[config.mk]
export PLATFORM = asap7
export DESIGN_NAME = dual_rail_receiver_flat
export DESIGN_NICKNAME = d
export VERILOG_FILES = /design/src/rtl/dual_rail_pkg.sv /design/src/rtl/dual_rail_receiver_if.sv /design/src/rtl/dual_rail_filter.sv /design/src/rtl/dual_rail_receiver.sv /design/src/flat_wrapper.sv
export SDC_FILE = /design/constraint.sdc
export NUM_CORES = 1
export LEC_CHECK = 0
export BUFFER_PORTS_ARGS = -buffer_cell BUFx2_ASAP7_75t_R
export CAP_MARGIN = 20
export CORE_ASPECT_RATIO = 2
export CORE_MARGIN = 1.5
export CORE_UTILIZATION = 42
export CORNER = BC
export CTS_BUF_LIST = BUFx8_ASAP7_75t_R
export CTS_CLUSTER_SIZE = 28
export DETAILED_ROUTE_END_ITERATION = 12
export PLACE_DENSITY = 0.72
export SLEW_MARGIN = 30
export SYNTH_ARGS = -nofsm -noshare
export SYNTH_HDL_FRONTEND = slang
export SYNTH_HIERARCHICAL = 1
export SYNTH_MINIMUM_KEEP_SIZE = 0
export SYNTH_SLANG_ARGS = --single-unit
[constraint.sdc]
# times in ps, capacitances in fF
create_clock -name clk -period 400 [get_ports clk]
set_input_delay 20 -clock clk [delete_from_list [all_inputs] [get_ports clk]]
set_output_delay 20 -clock clk [all_outputs]
set_load 2 [all_outputs]
[src/rtl/dual_rail_pkg.sv]
// -----------------------------------------------------------------------------
// dual_rail_pkg
// Shared types and constants for the dual-rail link receiver:
//   - wpair_t          : wire pair written {bit1, bit0}
//   - W_00..W_11       : named wire-pair values
//   - SYM_ZERO..SYM_FD : 3-bit decoded symbol codes
//   - state_e          : decode FSM state encoding
// -----------------------------------------------------------------------------
package dual_rail_pkg;

    typedef logic [1:0] wpair_t;

    localparam wpair_t W_00 = 2'b00;
    localparam wpair_t W_01 = 2'b01;
    localparam wpair_t W_10 = 2'b10;
    localparam wpair_t W_11 = 2'b11;

    localparam logic [2:0] SYM_ZERO = 3'd0;
    localparam logic [2:0] SYM_ONE  = 3'd1;
    localparam logic [2:0] SYM_X0   = 3'd2;
    localparam logic [2:0] SYM_FE   = 3'd3;
    localparam logic [2:0] SYM_FS   = 3'd4;
    localparam logic [2:0] SYM_FD   = 3'd5;

    typedef enum logic [3:0] {
        S_IDLE = 4'd0,
        S_A0   = 4'd1,
        S_A1   = 4'd2,
        S_B0   = 4'd3,
        S_B1   = 4'd4,
        S_C_X0 = 4'd5,
        S_C_FS = 4'd6,
        S_C_FE = 4'd7,
        S_C_FD = 4'd8,
        S_HOLD = 4'd9,
        S_ERR  = 4'd10
    } state_e;

endpackage

[src/rtl/dual_rail_receiver_if.sv]
// -----------------------------------------------------------------------------
// dual_rail_receiver_if
// Link-side signals of the dual-rail receiver.
//   bit0, bit1 : dual-rail wire pair (asynchronous to clk)
//   ack        : four-phase acknowledge back to the sender
//   sym        : decoded 3-bit symbol code
//   sym_valid  : sym holds an unconsumed symbol
//   sym_ready  : consumer accepts sym
//   err        : one-cycle protocol-violation pulse
// Modports: slave = the receiver, master = sender/consumer environment.
// -----------------------------------------------------------------------------
interface dual_rail_receiver_if;
    import dual_rail_pkg::*;

    logic       bit0;
    logic       bit1;
    logic       ack;
    logic [2:0] sym;
    logic       sym_valid;
    logic       sym_ready;
    logic       err;

    modport slave (
        input  bit0, bit1, sym_ready,
        output ack, sym, sym_valid, err
    );

    modport master (
        output bit0, bit1, sym_ready,
        input  ack, sym, sym_valid, err
    );
endinterface

[src/rtl/dual_rail_filter.sv]
// -----------------------------------------------------------------------------
// dual_rail_filter
// Brings the wire pair into the clk domain and removes short glitches.
// A new pair value is accepted only after it has been seen for STABLE_CYCLES
// consecutive samples. On the accepting edge w_upd is high and w_next carries
// the value, so the decoder commits on the same edge as w_f.
// Macro DUAL_RAIL_SYNC_EN: when defined, a two-flop synchronizer precedes the
// stability counter; otherwise the wires are sampled directly.
// Ports:
//   clk, rst_n   : clock, asynchronous active-low reset
//   bit0, bit1   : raw wires
//   w_f          : filtered (accepted) wire pair, registered
//   w_next       : current sample, valid as the new value when w_upd is high
//   w_upd        : w_f takes w_next on this edge
// -----------------------------------------------------------------------------
module dual_rail_filter
    import dual_rail_pkg::*;
#(
    parameter int unsigned STABLE_CYCLES = 2
) (
    input  logic   clk,
    input  logic   rst_n,
    input  logic   bit0,
    input  logic   bit1,
    output wpair_t w_f,
    output wpair_t w_next,
    output logic   w_upd
);

    localparam logic [3:0] STABLE_N = 4'(STABLE_CYCLES);

    wpair_t     samp_s;
    wpair_t     w_f_r;
    wpair_t     cand_r;
    wpair_t     cand_nxt_s;
    logic [3:0] cnt_r;
    logic [3:0] cnt_nxt_s;
    logic       upd_s;

`ifdef DUAL_RAIL_SYNC_EN
    wpair_t sync1_r;
    wpair_t sync2_r;

    // Two-flop synchronizer for the asynchronous wire pair.
    always_ff @(posedge clk or negedge rst_n) begin
        if (!rst_n) begin
            sync1_r <= W_00;
            sync2_r <= W_00;
        end else begin
            sync1_r <= {bit1, bit0};
            sync2_r <= sync1_r;
        end
    end

    assign samp_s = sync2_r;
`else
    assign samp_s = {bit1, bit0};
`endif

    // Count consecutive identical samples that differ from the accepted value;
    // a different sample restarts the count at one.
    always_comb begin
        cnt_nxt_s  = 4'd0;
        cand_nxt_s = samp_s;
        upd_s      = 1'b0;
        if (samp_s == w_f_r) begin
            cnt_nxt_s = 4'd0;
        end else begin
            if (samp_s == cand_r) begin
                cnt_nxt_s = cnt_r + 4'd1;
            end else begin
                cnt_nxt_s = 4'd1;
            end
            if (cnt_nxt_s >= STABLE_N) begin
                upd_s     = 1'b1;
                cnt_nxt_s = 4'd0;
            end else begin
                upd_s = 1'b0;
            end
        end
    end

    // Stability counter, candidate value and accepted wire pair.
    always_ff @(posedge clk or negedge rst_n) begin
        if (!rst_n) begin
            cnt_r  <= 4'd0;
            cand_r <= W_00;
            w_f_r  <= W_00;
        end else begin
            cnt_r  <= cnt_nxt_s;
            cand_r <= cand_nxt_s;
            if (upd_s) begin
                w_f_r <= samp_s;
            end
        end
    end

    assign w_f    = w_f_r;
    assign w_next = samp_s;
    assign w_upd  = upd_s;

endmodule

[src/rtl/dual_rail_receiver.sv]
// -----------------------------------------------------------------------------
// dual_rail_receiver
// Receiving end of the four-phase dual-rail link. Filtered wire transitions are
// decoded into one of six symbols (ZERO, ONE, X0, FE, FS, FD), each accepted
// non-final transition toggles ack, and the finished symbol is placed in a
// one-entry valid/ready slot. If the slot is busy at the final transition the
// receiver parks in HOLD with ack high, which stalls the sender.
// Macro DUAL_RAIL_SYNC_EN: adds a two-flop synchronizer in dual_rail_filter.
// Ports:
//   clk, rst_n : clock, asynchronous active-low reset
//   link       : dual_rail_receiver_if.slave (bit0/bit1/ack, sym/sym_valid/
//                sym_ready, err)
// Parameter STABLE_CYCLES (1..15): samples a new wire value must hold.
// -----------------------------------------------------------------------------
module dual_rail_receiver
    import dual_rail_pkg::*;
#(
    parameter int unsigned STABLE_CYCLES = 2
) (
    input logic                  clk,
    input logic                  rst_n,
    dual_rail_receiver_if.slave  link
);

    localparam logic [3:0] ST_IDLE = S_IDLE;
    localparam logic [3:0] ST_A0   = S_A0;
    localparam logic [3:0] ST_A1   = S_A1;
    localparam logic [3:0] ST_B0   = S_B0;
    localparam logic [3:0] ST_B1   = S_B1;
    localparam logic [3:0] ST_C_X0 = S_C_X0;
    localparam logic [3:0] ST_C_FS = S_C_FS;
    localparam logic [3:0] ST_C_FE = S_C_FE;
    localparam logic [3:0] ST_C_FD = S_C_FD;
    localparam logic [3:0] ST_HOLD = S_HOLD;
    localparam logic [3:0] ST_ERR  = S_ERR;

    wpair_t     w_f_s;
    wpair_t     w_next_s;
    wpair_t     w_eff_s;
    logic       w_upd_s;

    logic [3:0] state_r, state_nxt_s, step_state_s;
    logic       ack_r, ack_nxt_s;
    logic [2:0] sym_r, sym_nxt_s;
    logic [2:0] hold_sym_r, hold_sym_nxt_s;
    logic       sym_valid_r, sym_valid_nxt_s;
    logic       err_r;

    logic       step_s, fin_s, viol_s, release_s, err_clear_s, load_s;
    logic [2:0] fin_code_s;
    logic       xfer_s, slot_free_s;

    dual_rail_filter #(
        .STABLE_CYCLES (STABLE_CYCLES)
    ) u_filter (
        .clk    (clk),
        .rst_n  (rst_n),
        .bit0   (link.bit0),
        .bit1   (link.bit1),
        .w_f    (w_f_s),
        .w_next (w_next_s),
        .w_upd  (w_upd_s)
    );

    assign w_eff_s     = w_upd_s ? w_next_s : w_f_s;
    assign xfer_s      = sym_valid_r & link.sym_ready;
    assign slot_free_s = ~sym_valid_r | link.sym_ready;

    // Classify the current filtered event against the legal transition table.
    always_comb begin
        step_s       = 1'b0;
        step_state_s = state_r;
        fin_s        = 1'b0;
        fin_code_s   = SYM_ZERO;
        viol_s       = 1'b0;
        release_s    = 1'b0;
        err_clear_s  = 1'b0;
        if (state_r > ST_ERR) begin
            viol_s = 1'b1;
        end else if (state_r == ST_ERR) begin
            err_clear_s = (w_eff_s == W_00);
        end else if (state_r == ST_HOLD) begin
            // the sender must not move while ack is still high
            viol_s    = w_upd_s;
            release_s = ~w_upd_s & slot_free_s;
        end else if (w_upd_s) begin
            case ({state_r, w_next_s})
                {ST_IDLE, W_01}: begin step_s = 1'b1; step_state_s = ST_A0;   end
                {ST_IDLE, W_10}: begin step_s = 1'b1; step_state_s = ST_A1;   end
                {ST_A0,   W_11}: begin step_s = 1'b1; step_state_s = ST_B0;   end
                {ST_A1,   W_11}: begin step_s = 1'b1; step_state_s = ST_B1;   end
                {ST_B0,   W_01}: begin step_s = 1'b1; step_state_s = ST_C_X0; end
                {ST_B0,   W_10}: begin step_s = 1'b1; step_state_s = ST_C_FS; end
                {ST_B1,   W_10}: begin step_s = 1'b1; step_state_s = ST_C_FE; end
                {ST_B1,   W_01}: begin step_s = 1'b1; step_state_s = ST_C_FD; end
                {ST_A0,   W_00}: begin fin_s  = 1'b1; fin_code_s   = SYM_ZERO; end
                {ST_A1,   W_00}: begin fin_s  = 1'b1; fin_code_s   = SYM_ONE;  end
                {ST_C_X0, W_00}: begin fin_s  = 1'b1; fin_code_s   = SYM_X0;   end
                {ST_C_FS, W_00}: begin fin_s  = 1'b1; fin_code_s   = SYM_FS;   end
                {ST_C_FE, W_00}: begin fin_s  = 1'b1; fin_code_s   = SYM_FE;   end
                {ST_C_FD, W_00}: begin fin_s  = 1'b1; fin_code_s   = SYM_FD;   end
                default:         begin viol_s = 1'b1; end
            endcase
        end else begin
            step_s = 1'b0;
        end
    end

    // Resolve the classified event into next state, ack level and slot load.
    always_comb begin
        state_nxt_s    = state_r;
        ack_nxt_s      = ack_r;
        sym_nxt_s      = sym_r;
        hold_sym_nxt_s = hold_sym_r;
        load_s         = 1'b0;
        if (viol_s) begin
            state_nxt_s = ST_ERR;
            ack_nxt_s   = 1'b0;
        end else if (err_clear_s) begin
            state_nxt_s = ST_IDLE;
        end else if (release_s) begin
            load_s      = 1'b1;
            sym_nxt_s   = hold_sym_r;
            ack_nxt_s   = 1'b0;
            state_nxt_s = ST_IDLE;
        end else if (fin_s) begin
            if (slot_free_s) begin
                load_s      = 1'b1;
                sym_nxt_s   = fin_code_s;
                ack_nxt_s   = 1'b0;
                state_nxt_s = ST_IDLE;
            end else begin
                // ack stays high so the sender cannot start the next symbol
                hold_sym_nxt_s = fin_code_s;
                state_nxt_s    = ST_HOLD;
            end
        end else if (step_s) begin
            state_nxt_s = step_state_s;
            ack_nxt_s   = ~ack_r;
        end else begin
            state_nxt_s = state_r;
        end

        if (load_s) begin
            sym_valid_nxt_s = 1'b1;
        end else if (xfer_s) begin
            sym_valid_nxt_s = 1'b0;
        end else begin
            sym_valid_nxt_s = sym_valid_r;
        end
    end

    // FSM, ack, output slot and error pulse registers.
    always_ff @(posedge clk or negedge rst_n) begin
        if (!rst_n) begin
            state_r     <= ST_IDLE;
            ack_r       <= 1'b0;
            sym_r       <= SYM_ZERO;
            hold_sym_r  <= SYM_ZERO;
            sym_valid_r <= 1'b0;
            err_r       <= 1'b0;
        end else begin
            state_r     <= state_nxt_s;
            ack_r       <= ack_nxt_s;
            sym_r       <= sym_nxt_s;
            hold_sym_r  <= hold_sym_nxt_s;
            sym_valid_r <= sym_valid_nxt_s;
            err_r       <= viol_s;
        end
    end

    assign link.ack       = ack_r;
    assign link.sym       = sym_r;
    assign link.sym_valid = sym_valid_r;
    assign link.err       = err_r;

endmodule

[src/flat_wrapper.sv]
// flat-port wrapper written by rule: the top's interface ports become plain ports
module dual_rail_receiver_flat import dual_rail_pkg::*;
#(
    parameter int unsigned STABLE_CYCLES = 2
)
  (clk, rst_n, link_bit0, link_bit1, link_sym_ready, link_ack, link_sym, link_sym_valid, link_err);
  dual_rail_receiver_if link_i ();
  input logic clk;
  input logic rst_n;
  input wire logic [$bits(link_i.bit0)-1:0] link_bit0;
  input wire logic [$bits(link_i.bit1)-1:0] link_bit1;
  input wire logic [$bits(link_i.sym_ready)-1:0] link_sym_ready;
  output wire logic [$bits(link_i.ack)-1:0] link_ack;
  output wire logic [$bits(link_i.sym)-1:0] link_sym;
  output wire logic [$bits(link_i.sym_valid)-1:0] link_sym_valid;
  output wire logic [$bits(link_i.err)-1:0] link_err;
  assign link_i.bit0 = link_bit0;
  assign link_i.bit1 = link_bit1;
  assign link_i.sym_ready = link_sym_ready;
  assign link_ack = link_i.ack;
  assign link_sym = link_i.sym;
  assign link_sym_valid = link_i.sym_valid;
  assign link_err = link_i.err;
  dual_rail_receiver #(.STABLE_CYCLES(STABLE_CYCLES)) u_core (.clk(clk), .rst_n(rst_n), .link(link_i));
endmodule
**Word level (Yosys, flattened, before mapping)**

Cells that the tools add are included.

- Word-level logic and storage cells: 119
- Output and inout bits: 6
- Bits in registers: 21
- Input bits: 5

- Eq/ne operators: 23
- Add/subtract/negate cells: 1
- Muxes and demuxes: 59
- Order comparisons: 2
- Reduce and logical (&&, ||, !) cells: 15
- Bitwise logic cells: 10

Operators by type and width:

| operator | count |
|---|---|
| 2-to-1 mux 4 bit | 14 |
| 2-to-1 mux 1 bit | 35 |
| one-hot mux 4 bit (8 select lines) | 1 |
| equality test 6 x 5 -> 1 bit (second input constant) | 5 |
| equality test 6 x 4 -> 1 bit (second input constant) | 4 |
| 2-to-1 mux 3 bit | 7 |
| != test 5 x 1 -> 1 bit (second input constant) | 3 |
| one-hot mux 3 bit (5 select lines) | 1 |
| OR reduction 14 bit | 1 |
| equality test 6 x 3 -> 1 bit (second input constant) | 2 |
| nonzero test 12 bit | 1 |
| nonzero test 5 bit | 2 |
| equality test 4 bit (second input constant) | 2 |
| OR reduction 8 bit | 1 |
| NOT 1 bit | 7 |
| equality test 6 x 1 -> 1 bit (second input constant) | 1 |
| equality test 6 x 2 -> 1 bit (second input constant) | 1 |
| equality test 6 bit (second input constant) | 1 |
| AND reduction 6 bit | 1 |
| nonzero test 2 bit | 3 |
| OR reduction 6 bit | 1 |
| AND reduction 5 bit | 1 |
| adder 4 x 1 -> 4 bit (second input constant) | 1 |
| equality test 2 bit | 2 |
| 11 further kinds | 12 |

**Depth between registers and ports, before layout**

Gate-level depths: netlist (run 1).

- Depth in word-level cells: 15
- Gate-level depth with buffers: 11
- Depth with buffers taken out: 10

**Cells and area by module**

Netlist (run 1), hierarchy kept.

By module, submodules not included:

| module | area each (µm²) | times used | cells an instance | seq. area each (µm²) |
|---|---|---|---|---|
| dual_rail_receiver | 16.388 | 1 | 134 | 4.928 |
| dual_rail_filter | 4.199 | 1 | 28 | 1.895 |

**Least setup slack after synthesis (run 1)**

Ideal clock, no wire load.

- Path type: reg2reg
- From: register u_core.u_filter.w_f_r[1], in the netlist u_core/u_filter/w_f[1]
- To: register u_core.ack_r, in the netlist u_core/link.ack
- Data required time: 385.1 ps
- Cell stages (with the launch flop): 12
- Setup time: 14.9 ps
- Path buffers: 2
- Arrival time: 243.7 ps
- Setup slack: 141.3 ps
- Period minus slack after synthesis: 258.7 ps
- Cell sequence: DFFASRHQNx1 XOR2x2 NAND2x1 AND3x1 BUFx2 INVx1 AND4x1 BUFx3 AOI21x1 AND2x4 OR5x1 AOI21x1

- Word-level cells in the longest chain between the ends: 10
- Elaborated cells between the ends (all ways): 31
- Classes of those cells: 3 x eq/ne; 23 x mux; 2 x bitwise; 3 x reduce/logical

RTL lines:

| what | RTL line | text |
|---|---|---|
| start: declaration | dual_rail_filter.sv:33 | `wpair_t w_f_r;` |
| start signal: assignment | dual_rail_filter.sv:93 | `w_f_r <= samp_s;` |
| equality test 2 bit * | dual_rail_filter.sv:66 | `if (samp_s == w_f_r) begin` |
| 2-to-1 mux 1 bit * | dual_rail_filter.sv:66 |  |
| named net u_core.w_upd_s | dual_rail_receiver.sv:40 | `logic w_upd_s;` |
| 2-to-1 mux 1 bit or NOT 1 bit (tied branches) | dual_rail_receiver.sv:86, dual_rail_receiver.sv:85 |  |
| 2-to-1 mux 1 bit or bitwise AND 1 bit (tied branches) | dual_rail_receiver.sv:82, dual_rail_receiver.sv:85 |  |
| 2-to-1 mux 1 bit, on equally long branches | dual_rail_receiver.sv:80, dual_rail_receiver.sv:82 |  |
| 2-to-1 mux 1 bit, on equally long branches | dual_rail_receiver.sv:78, dual_rail_receiver.sv:80 |  |
| 2-to-1 mux 1 bit, on equally long branches | dual_rail_receiver.sv:126, dual_rail_receiver.sv:78 |  |
| 2-to-1 mux 1 bit | dual_rail_receiver.sv:121 | `end else if (release_s) begin` |
| 2-to-1 mux 1 bit | dual_rail_receiver.sv:119 | `end else if (err_clear_s) begin` |
| 2-to-1 mux 1 bit | dual_rail_receiver.sv:116 | `if (viol_s) begin` |
| end signal: assignment | dual_rail_receiver.sv:164 | `ack_r <= ack_nxt_s;` |
| end: declaration | dual_rail_receiver.sv:43 | `logic ack_r, ack_nxt_s;` |

Mark *: on every way through the listed nets, which the timed path passes. The rest lies on a longest branch. The select of a mux whose other input is x is not followed.
A chain may end at the register's enable or synchronous reset.

**Worst setup path in the final report (run 1)**

Same ends and word-level chain as after synthesis.

==> metrics, run 1 <==
CTS buffer count=3; top cells by area, synth=DFFASRHQNx1 (33%), AND3x1 (5.1%), OA21x2 (5.0%); Avg Cell Area, Syn=roughly 0.13 µm²; final core utilization=0.4954; hold depth=1; RSZ-0062 raised after global routing=no; Die W=between 7 and 8 µm; M3 wire len=225 µm; final clock skew=1.119 ps; worst vdd ir=~5900 µV; number of diodes=0; Slew Viols, Final=0; Yosys Warn Count=34; Clock Latency Late Sink=~33 ps; share of the synthesized area in the top cell type=0.3314; Reg-to-Reg Start=u_core/u_filter/w_f[1]; Main synth FF type=DFFASRHQNx1; hpwl dp=295.8 µm; largest net degree at the start of global routing=19; Ports=11; area delta synth->final=14.94%; Worst setup SP type=flop; Worst Setup SP=u_core/u_filter/w_f[1]; drt drc=0; detailed-route wire length per cell=~1.5 µm; CP Buf/Inv Count=1; Final setup viols=0; fin crit period=282.3 ps; run status=complete, no violations; dominant cell type by area after synthesis=DFFASRHQNx1; ys async rst share=1.000; total core area=approximately 48 µm²; GR Overflow Total=0; compound-cell area share of the yosys netlist=0.2479; f_max=around 3500 MHz; Worst Max-Slew Pin Slew=around 100 ps; share of post-route cells with drive strength above 1=0.2652; DR vias/cell=5.719; synthesized flop and latch total=18; reg-to-reg slack, setup=about 120 ps; CP Data Arrival Time=between 300 and 400 ps; Pwr Density=between 10000 and 15000 mW/mm²; final RePlAce weighted congestion=between 0.5 and 0.6; Worst Reg-to-Reg Cells=9; Die Area=between 100 and 150 µm²; final net count=188; final WL=around 370 µm; # port buffers=10; largest family of logic cells by synthesized area=simple AND/OR/NAND/NOR gates; Worst Hold Class=in2reg; clk sink count=18; wire length on M4=between 15 and 20 µm; Reg clk slew, reported paths=slightly above 10 ps; Leak Pwr=about 13 nW; Max-slew headroom=0.6851; CTS Root Cell=BUFx8; Slowest cell on crit path=DFFASRHQNx1; via count=1447; XOR/XNOR Fraction of Synth Area=0.04816; adder-cell share of the synthesized area=0; CTS Buffer Depth=2; Die Y=12.90 µm; Hold Vio Cnt, Final=0; post-route ant nets=0; Fill cells=261; simple-gate share of the synthesized area=0.2627; TNS Setup=0 ps; max incr delay on CP=50 ps; hold path start=link_bit1; max-cap viol count=0; first-pass GRT wire length=approximately 600 µm; WL M2=113 µm; TritonCTS clock tree=done; Tcrit/Tclk final=0.7059; vias in the first global route=around 1300; Row Count=36; family with the most delay on the worst path=simple AND/OR/NAND/NOR gates; CP Class=reg2reg; synthesized cell area=20.59 µm²; CP Cell Sequence=XOR2x2, NAND2x1, AND3x1, INVx1, AND4x1, AOI21x1, AND2x4, OR5x1, AOI21x1; post-synthesis sequential area ratio=0.3314; Netlist cell types=37; final worst slack=between 100 and 150 ps; WP data required=419 ps; Worst Hold End=u_core/u_filter/cand_r[1]; FF-to-FF End=u_core/link.ack; critical path peak fanout=8; most frequent CP cell=AOI21x1; synthesized instance count=approximately 160; highest metal used=M5; Pre-antenna DRT Iters=3; H-tree levels=1; total track usage=0.04682; initial drt markers=32; critical path endpoint category=flop; Place WS=between 100 and 150 ps; Starting Density=0.4310
-- cells in the mapped netlist (2+ instances only) --
| library cell | n |
|---|---|
| AND2x2 | 3 |
| AND3x1 | 12 |
| AND3x2 | 2 |
| AND4x1 | 4 |
| AO21x1 | 11 |
| AO21x2 | 2 |
| AO221x1 | 4 |
| AOI21x1 | 3 |
| BUFx2 | 7 |
| BUFx3 | 2 |
| BUFx6f | 3 |
| DFFASRHQNx1 | 18 |
| INVx1 | 20 |
| NAND2x1 | 11 |
| NOR2x1 | 11 |
| OA211x2 | 4 |
| OA21x2 | 10 |
| OAI21x1 | 4 |
| OR2x2 | 3 |
| OR3x1 | 5 |
| OR4x1 | 2 |
| OR5x1 | 2 |
| TIEHIx1 | 2 |
| XOR2x2 | 4 |
-- power breakdown --
part           internal, mW  switching [mW]  leakage, nW
Combinational        0.0851          0.0860         10.0
Clock                0.0340          0.0211        0.457
Sequential           0.0857          0.0311         2.10
-- cell families after synthesis --
kind of cell,after synthesis
AOI/OAI and AO/OA,44
xor gates and xnor gates,6
buffers and inverters,34
DFF,18
other,2
and+or+nand+nor,58
-- registers in the layout, indices dropped and copies added (netlist names) --
register and cells:
u_core/hold_sym_r 3, u_core/link.ack 1, u_core/link.err 1, u_core/link.sym 3
u_core/link.sym_valid 1, u_core/state_r 4, u_core/u_filter/cand_r 2, u_core/u_filter/cnt_r 1
u_core/u_filter/w_f 2
-- area by class of cell --
class	count	area, µm²	area share
Tie cell	18	0.7873	0.03327
Multi-Input combinational cell	108	11.50	0.4861
Inverter	22	1.050	0.04436
Timing Repair Buffer	12	0.8748	0.03697
Sequential cell	18	6.823	0.2884
Tap cell	72	2.100	0.08872
Clock buffer	3	0.5249	0.02218
-- layout by cell type, fill, tap and decap left out --
| cell | instances |
|---|---|
| INVx1 | 20 |
| DFFASRHQNx1 | 18 |
| TIEHIx1 | 18 |
| BUFx2 | 12 |
| AND3x1 | 12 |
| NAND2x1 | 11 |
| AO21x1 | 11 |
| NOR2x1 | 11 |
| OA21x2 | 10 |
| OR3x1 | 5 |
| XOR2x2 | 4 |
| AO221x1 | 4 |
| OA211x2 | 4 |
| AND4x1 | 4 |
| OAI21x1 | 4 |
| BUFx8 | 3 |
| OR2x2 | 3 |
| AND2x2 | 3 |
| AOI21x1 | 3 |
| OR4x1 | 2 |
| AND3x2 | 2 |
| OR5x1 | 2 |
| AO21x2 | 2 |
| INVx6 | 1 |
| INVx2 | 1 |
| XOR2x1 | 1 |
| NOR3x1 | 1 |
| AO211x2 | 1 |
| OAI22x1 | 1 |
| AND2x4 | 1 |
| AO32x1 | 1 |
| AND5x1 | 1 |
| AOI211x1 | 1 |
| XNOR2x1 | 1 |
| AOI22x1 | 1 |
| AO31x2 | 1 |
-- how the worst max path moves through the flow --
stage                            to  slack (ps)  cells past startpoint
finish              u_core/link.ack         118                      9
floorplan           u_core/link.ack         141                     11
global placement    u_core/link.ack         118                     10
CTS                 u_core/link.ack         119                      9
global route        u_core/link.ack         110                      9
detailed placement  u_core/link.ack         113                     10
-- repair_timing --
| action | 4_1_cts | 5_1_grt |
|---|---|---|
| endpoints found under the setup margin | 0 | 0 |
| hold buffers | 2 | 0 |
| endpoints found under the hold margin | 19 | 0 |
| resized for setup | 0 | 0 |
| setup buffers | 0 | 0 |
-- metal layers --
metal | vias to the layer above | track usage
M1 | 571 | -
M2 | 805 | 0.07733
M3 | 61 | 0.1143
M4 | 10 | 0.006276
M5 | 0 | 0.02369
M6 | 0 | 0
M7 | - | 0
-- per-stage QoR --
| stage | hold WS [ps] | power (mW) | instance area [µm²] | instances |
|---|---|---|---|---|
| 2_1_floorplan | 3.097 | 0.2751 | 21.29 | 178 |
| 3_3_place_gp | 27.63 | 0.2884 | 22.99 | 248 |
| 5_1_grt | 3.740 | 0.3556 | 23.66 | 253 |
| 3_5_place_dp | 27.81 | 0.2881 | 22.99 | 248 |
| 6_report | 3.503 | 0.3429 | 23.66 | 253 |
| 4_1_cts | 2.192 | 0.3437 | 23.66 | 253 |
No activity file was read; power rests on OpenSTA's default activity.
==> run 2, diff against run 1 <==
--- a/config.mk
+++ b/config.mk
@@ -14,7 +14,7 @@
 export CTS_BUF_LIST = BUFx8_ASAP7_75t_R
 export CTS_CLUSTER_SIZE = 28
 export DETAILED_ROUTE_END_ITERATION = 12
-export PLACE_DENSITY = 0.72
+export PLACE_DENSITY = 0.74
 export SLEW_MARGIN = 30
 export SYNTH_ARGS = -nofsm -noshare
 export SYNTH_HDL_FRONTEND = slang
==> constraint.sdc (replaced) <==
# times in ps, capacitances in fF
create_clock -name clk -period 240 [get_ports clk]
set_input_delay 12 -clock clk [delete_from_list [all_inputs] [get_ports clk]]
set_output_delay 12 -clock clk [all_outputs]
set_load 2 [all_outputs]
==> run 2 against run 1 <==
Critical endpoint is now u_core/state_r[3]. Highest routed layer unchanged. Critical path type unchanged. Register-to-register slack got worse by 110 ps. Final area is 6.1% higher. Via count is 5.7% higher.
==> metrics, run 2 (same netlist as run 1, synthesis figures left out) <==
run status=complete, no violations; Hold Vio Cnt, Final=0; GR Overflow Total=0; Starting Density=0.4310; CP Buf/Inv Count=0; DR vias/cell=about 5.7; Slowest cell on crit path=DFFASRHQNx1; Die Area=~100 µm²; Clock Latency Late Sink=34 ps; final RePlAce weighted congestion=between 0.5 and 0.6; f_max=4265 MHz; number of diodes=0; GR peak layer=M3; total core area=around 48 µm²; total track usage=0.05138; Leak Pwr=about 14 nW; drt drc=0; final core utilization=0.5256; first-pass GRT wire length=approximately 660 µm; family with the most delay on the worst path=simple AND/OR/NAND/NOR gates; via count=around 1500; Switch Pwr=between 200 and 250 µW; Worst Hold Class=in2reg; max-cap viol count=0; M3 wire len=254 µm; detailed-route wire length per cell=about 1.5 µm; CP Class=reg2reg; Worst Hold End=u_core/u_filter/cand_r[0]; fin crit period=234.5 ps; sequential share of power=0.285; Die W=around 8.0 µm; reg-to-reg slack, setup=between 5 and 6 ps; final clock skew=between 1.5 and 2 ps; hpwl dp=330.9 µm; worst vdd ir=7921 µV; setup bufs post-CTS=0; post-route ant nets=0; WL M2=around 120 µm; total power=approximately 600 µW; H-tree levels=1; FF-to-FF End=u_core/state_r[3]; most common cell after layout, fill and taps aside=INVx1; vias in the first global route=about 1400; Int Power=between 300 and 400 µW; Placed Instance Area=around 24 µm²; hold-fix buffers at CTS=2; critical path endpoint category=flop; Row Count=36; most frequent cells in the layout=INVx1 (19), DFFASRHQNx1 (18), TIEHIx1 (18); Die Y=around 13 µm; RSZ-0062 raised after global routing=no; Pre-antenna DRT Iters=3; CTS buffer count=3; Slew Viols, Final=0; Largest register FFs=4; Worst Max-Slew Pin Slew=around 69 ps; Pwr Density=~24000 mW/mm²; TritonCTS clock tree=done; CP Cell Sequence=XOR2x2, NAND2x1, AND3x1, OR3x1, OA21x2, OR5x1, AND3x4, OR3x1, AO21x2; initial drt markers=23; CTS Root Cell=BUFx8; max incr delay on CP=~44 ps; CP Data Arrival Time=about 260 ps; Tcrit/Tclk final=0.9769; Reg clk slew, reported paths=about 11 ps; largest net degree at the start of global routing=19; GR Util M3=0.1311; critical path peak fanout=5; CTS Buffer Depth=2; most frequent CP cell=OR3x1; clk sink count=18; clock share of power=0.153; area delta synth->final=21.95%; WP data required=about 270 ps; Worst setup SP type=flop; Final setup viols=0; M4 GRT Util=0.005021; Reg-to-Reg Start=u_core/u_filter/w_f[0]; final net count=just over 200; share of post-route cells with drive strength above 1=0.3265; final WL=between 400 and 500 µm; Ports=11; hold depth=2; wire length on M4=between 15 and 20 µm; hold path start=link_bit0; Logic pwr share=0.562; Max-slew headroom=0.7856; M2 usage=0.08717; design area=25.11 µm²; cts repair resizes=0; switching part of the total=0.3976; largest register by flop count=u_core/state_r; Worst Reg-to-Reg Cells=9; # port buffers=10
run 2: changes by cell type in the layout (fill, tap and decap cells not counted):
cell    previous run  this run
BUFx3              0        15
AND3x2             2         1
AND3x4             0         1
INVx1             20        19
INVx3              0         1
run 2: worst max-delay path by stage:
stage / from / end / slack, ps / cells past startpoint
6_report: u_core/u_filter/w_f[0] / u_core/state_r[3] / 6 / 9
5_1_grt: u_core/u_filter/w_f[1] / u_core/state_r[3] / 0.5 / 9
4_1_cts: u_core/u_filter/w_f[0] / u_core/state_r[3] / 7 / 9
3_5_place_dp: u_core/u_filter/w_f[0] / u_core/state_r[3] / 8 / 9
3_3_place_gp: u_core/u_filter/cand_r[1] / u_core/state_r[3] / 10 / 9
2_1_floorplan: u_core/u_filter/w_f[1] / u_core/link.ack / -4 / 11
run 2: per-stage QoR:
stage / setup TNS, ps / setup WS [ps] / cells / hold WS [ps]
6_report: 0 / 5.541 / 268 / 2.980
2_1_floorplan: -5.981 / -3.669 / 178 / -4.904
5_1_grt: 0 / 0.4730 / 268 / 4.189
4_1_cts: 0 / 6.659 / 268 / 2.928
3_5_place_dp: 0 / 8.274 / 263 / 19.88
3_3_place_gp: 0 / 10.00 / 263 / 19.43
run 2: worst reg2reg max path: stages, from the launching register on:
cell and delay [ps]:
DFFASRHQNx1 44, XOR2x2 30, NAND2x1 7, AND3x1 19, OR3x1 23, OA21x2 13
OR5x1 32, AND3x4 24, OR3x1 21, AO21x2 16
run 2: final cells by class:
type,count,area (µm²)
tap,72,2.100
clock buffer,3,0.5249
inverter,22,1.079
fill,262,22.66
multi-input combinational,108,11.61
tie,18,0.7873
timing repair buffer,27,2.187
sequential,18,6.823
run 2: per-layer routing:
layer | share of wire | vias up
M1 | - | 601
M2 | 0.30 | 864
M3 | 0.62 | 55
M4 | 0.039 | 9
M5 | 0.032 | 0
M6 | 0 | 0
M7 | 0 | -
run 2: power by group through the flow:
| stage | registers [mW] | clock network, mW | logic (mW) |
|---|---|---|---|
| 6_report | 0.172 | 0.0920 | 0.338 |
| 5_1_grt | 0.174 | 0.0960 | 0.353 |
| 4_1_cts | 0.172 | 0.0927 | 0.339 |
| 3_5_place_dp | 0.174 | 0 | 0.337 |
| 3_3_place_gp | 0.173 | 0 | 0.335 |
| 2_1_floorplan | 0.166 | 0 | 0.296 |
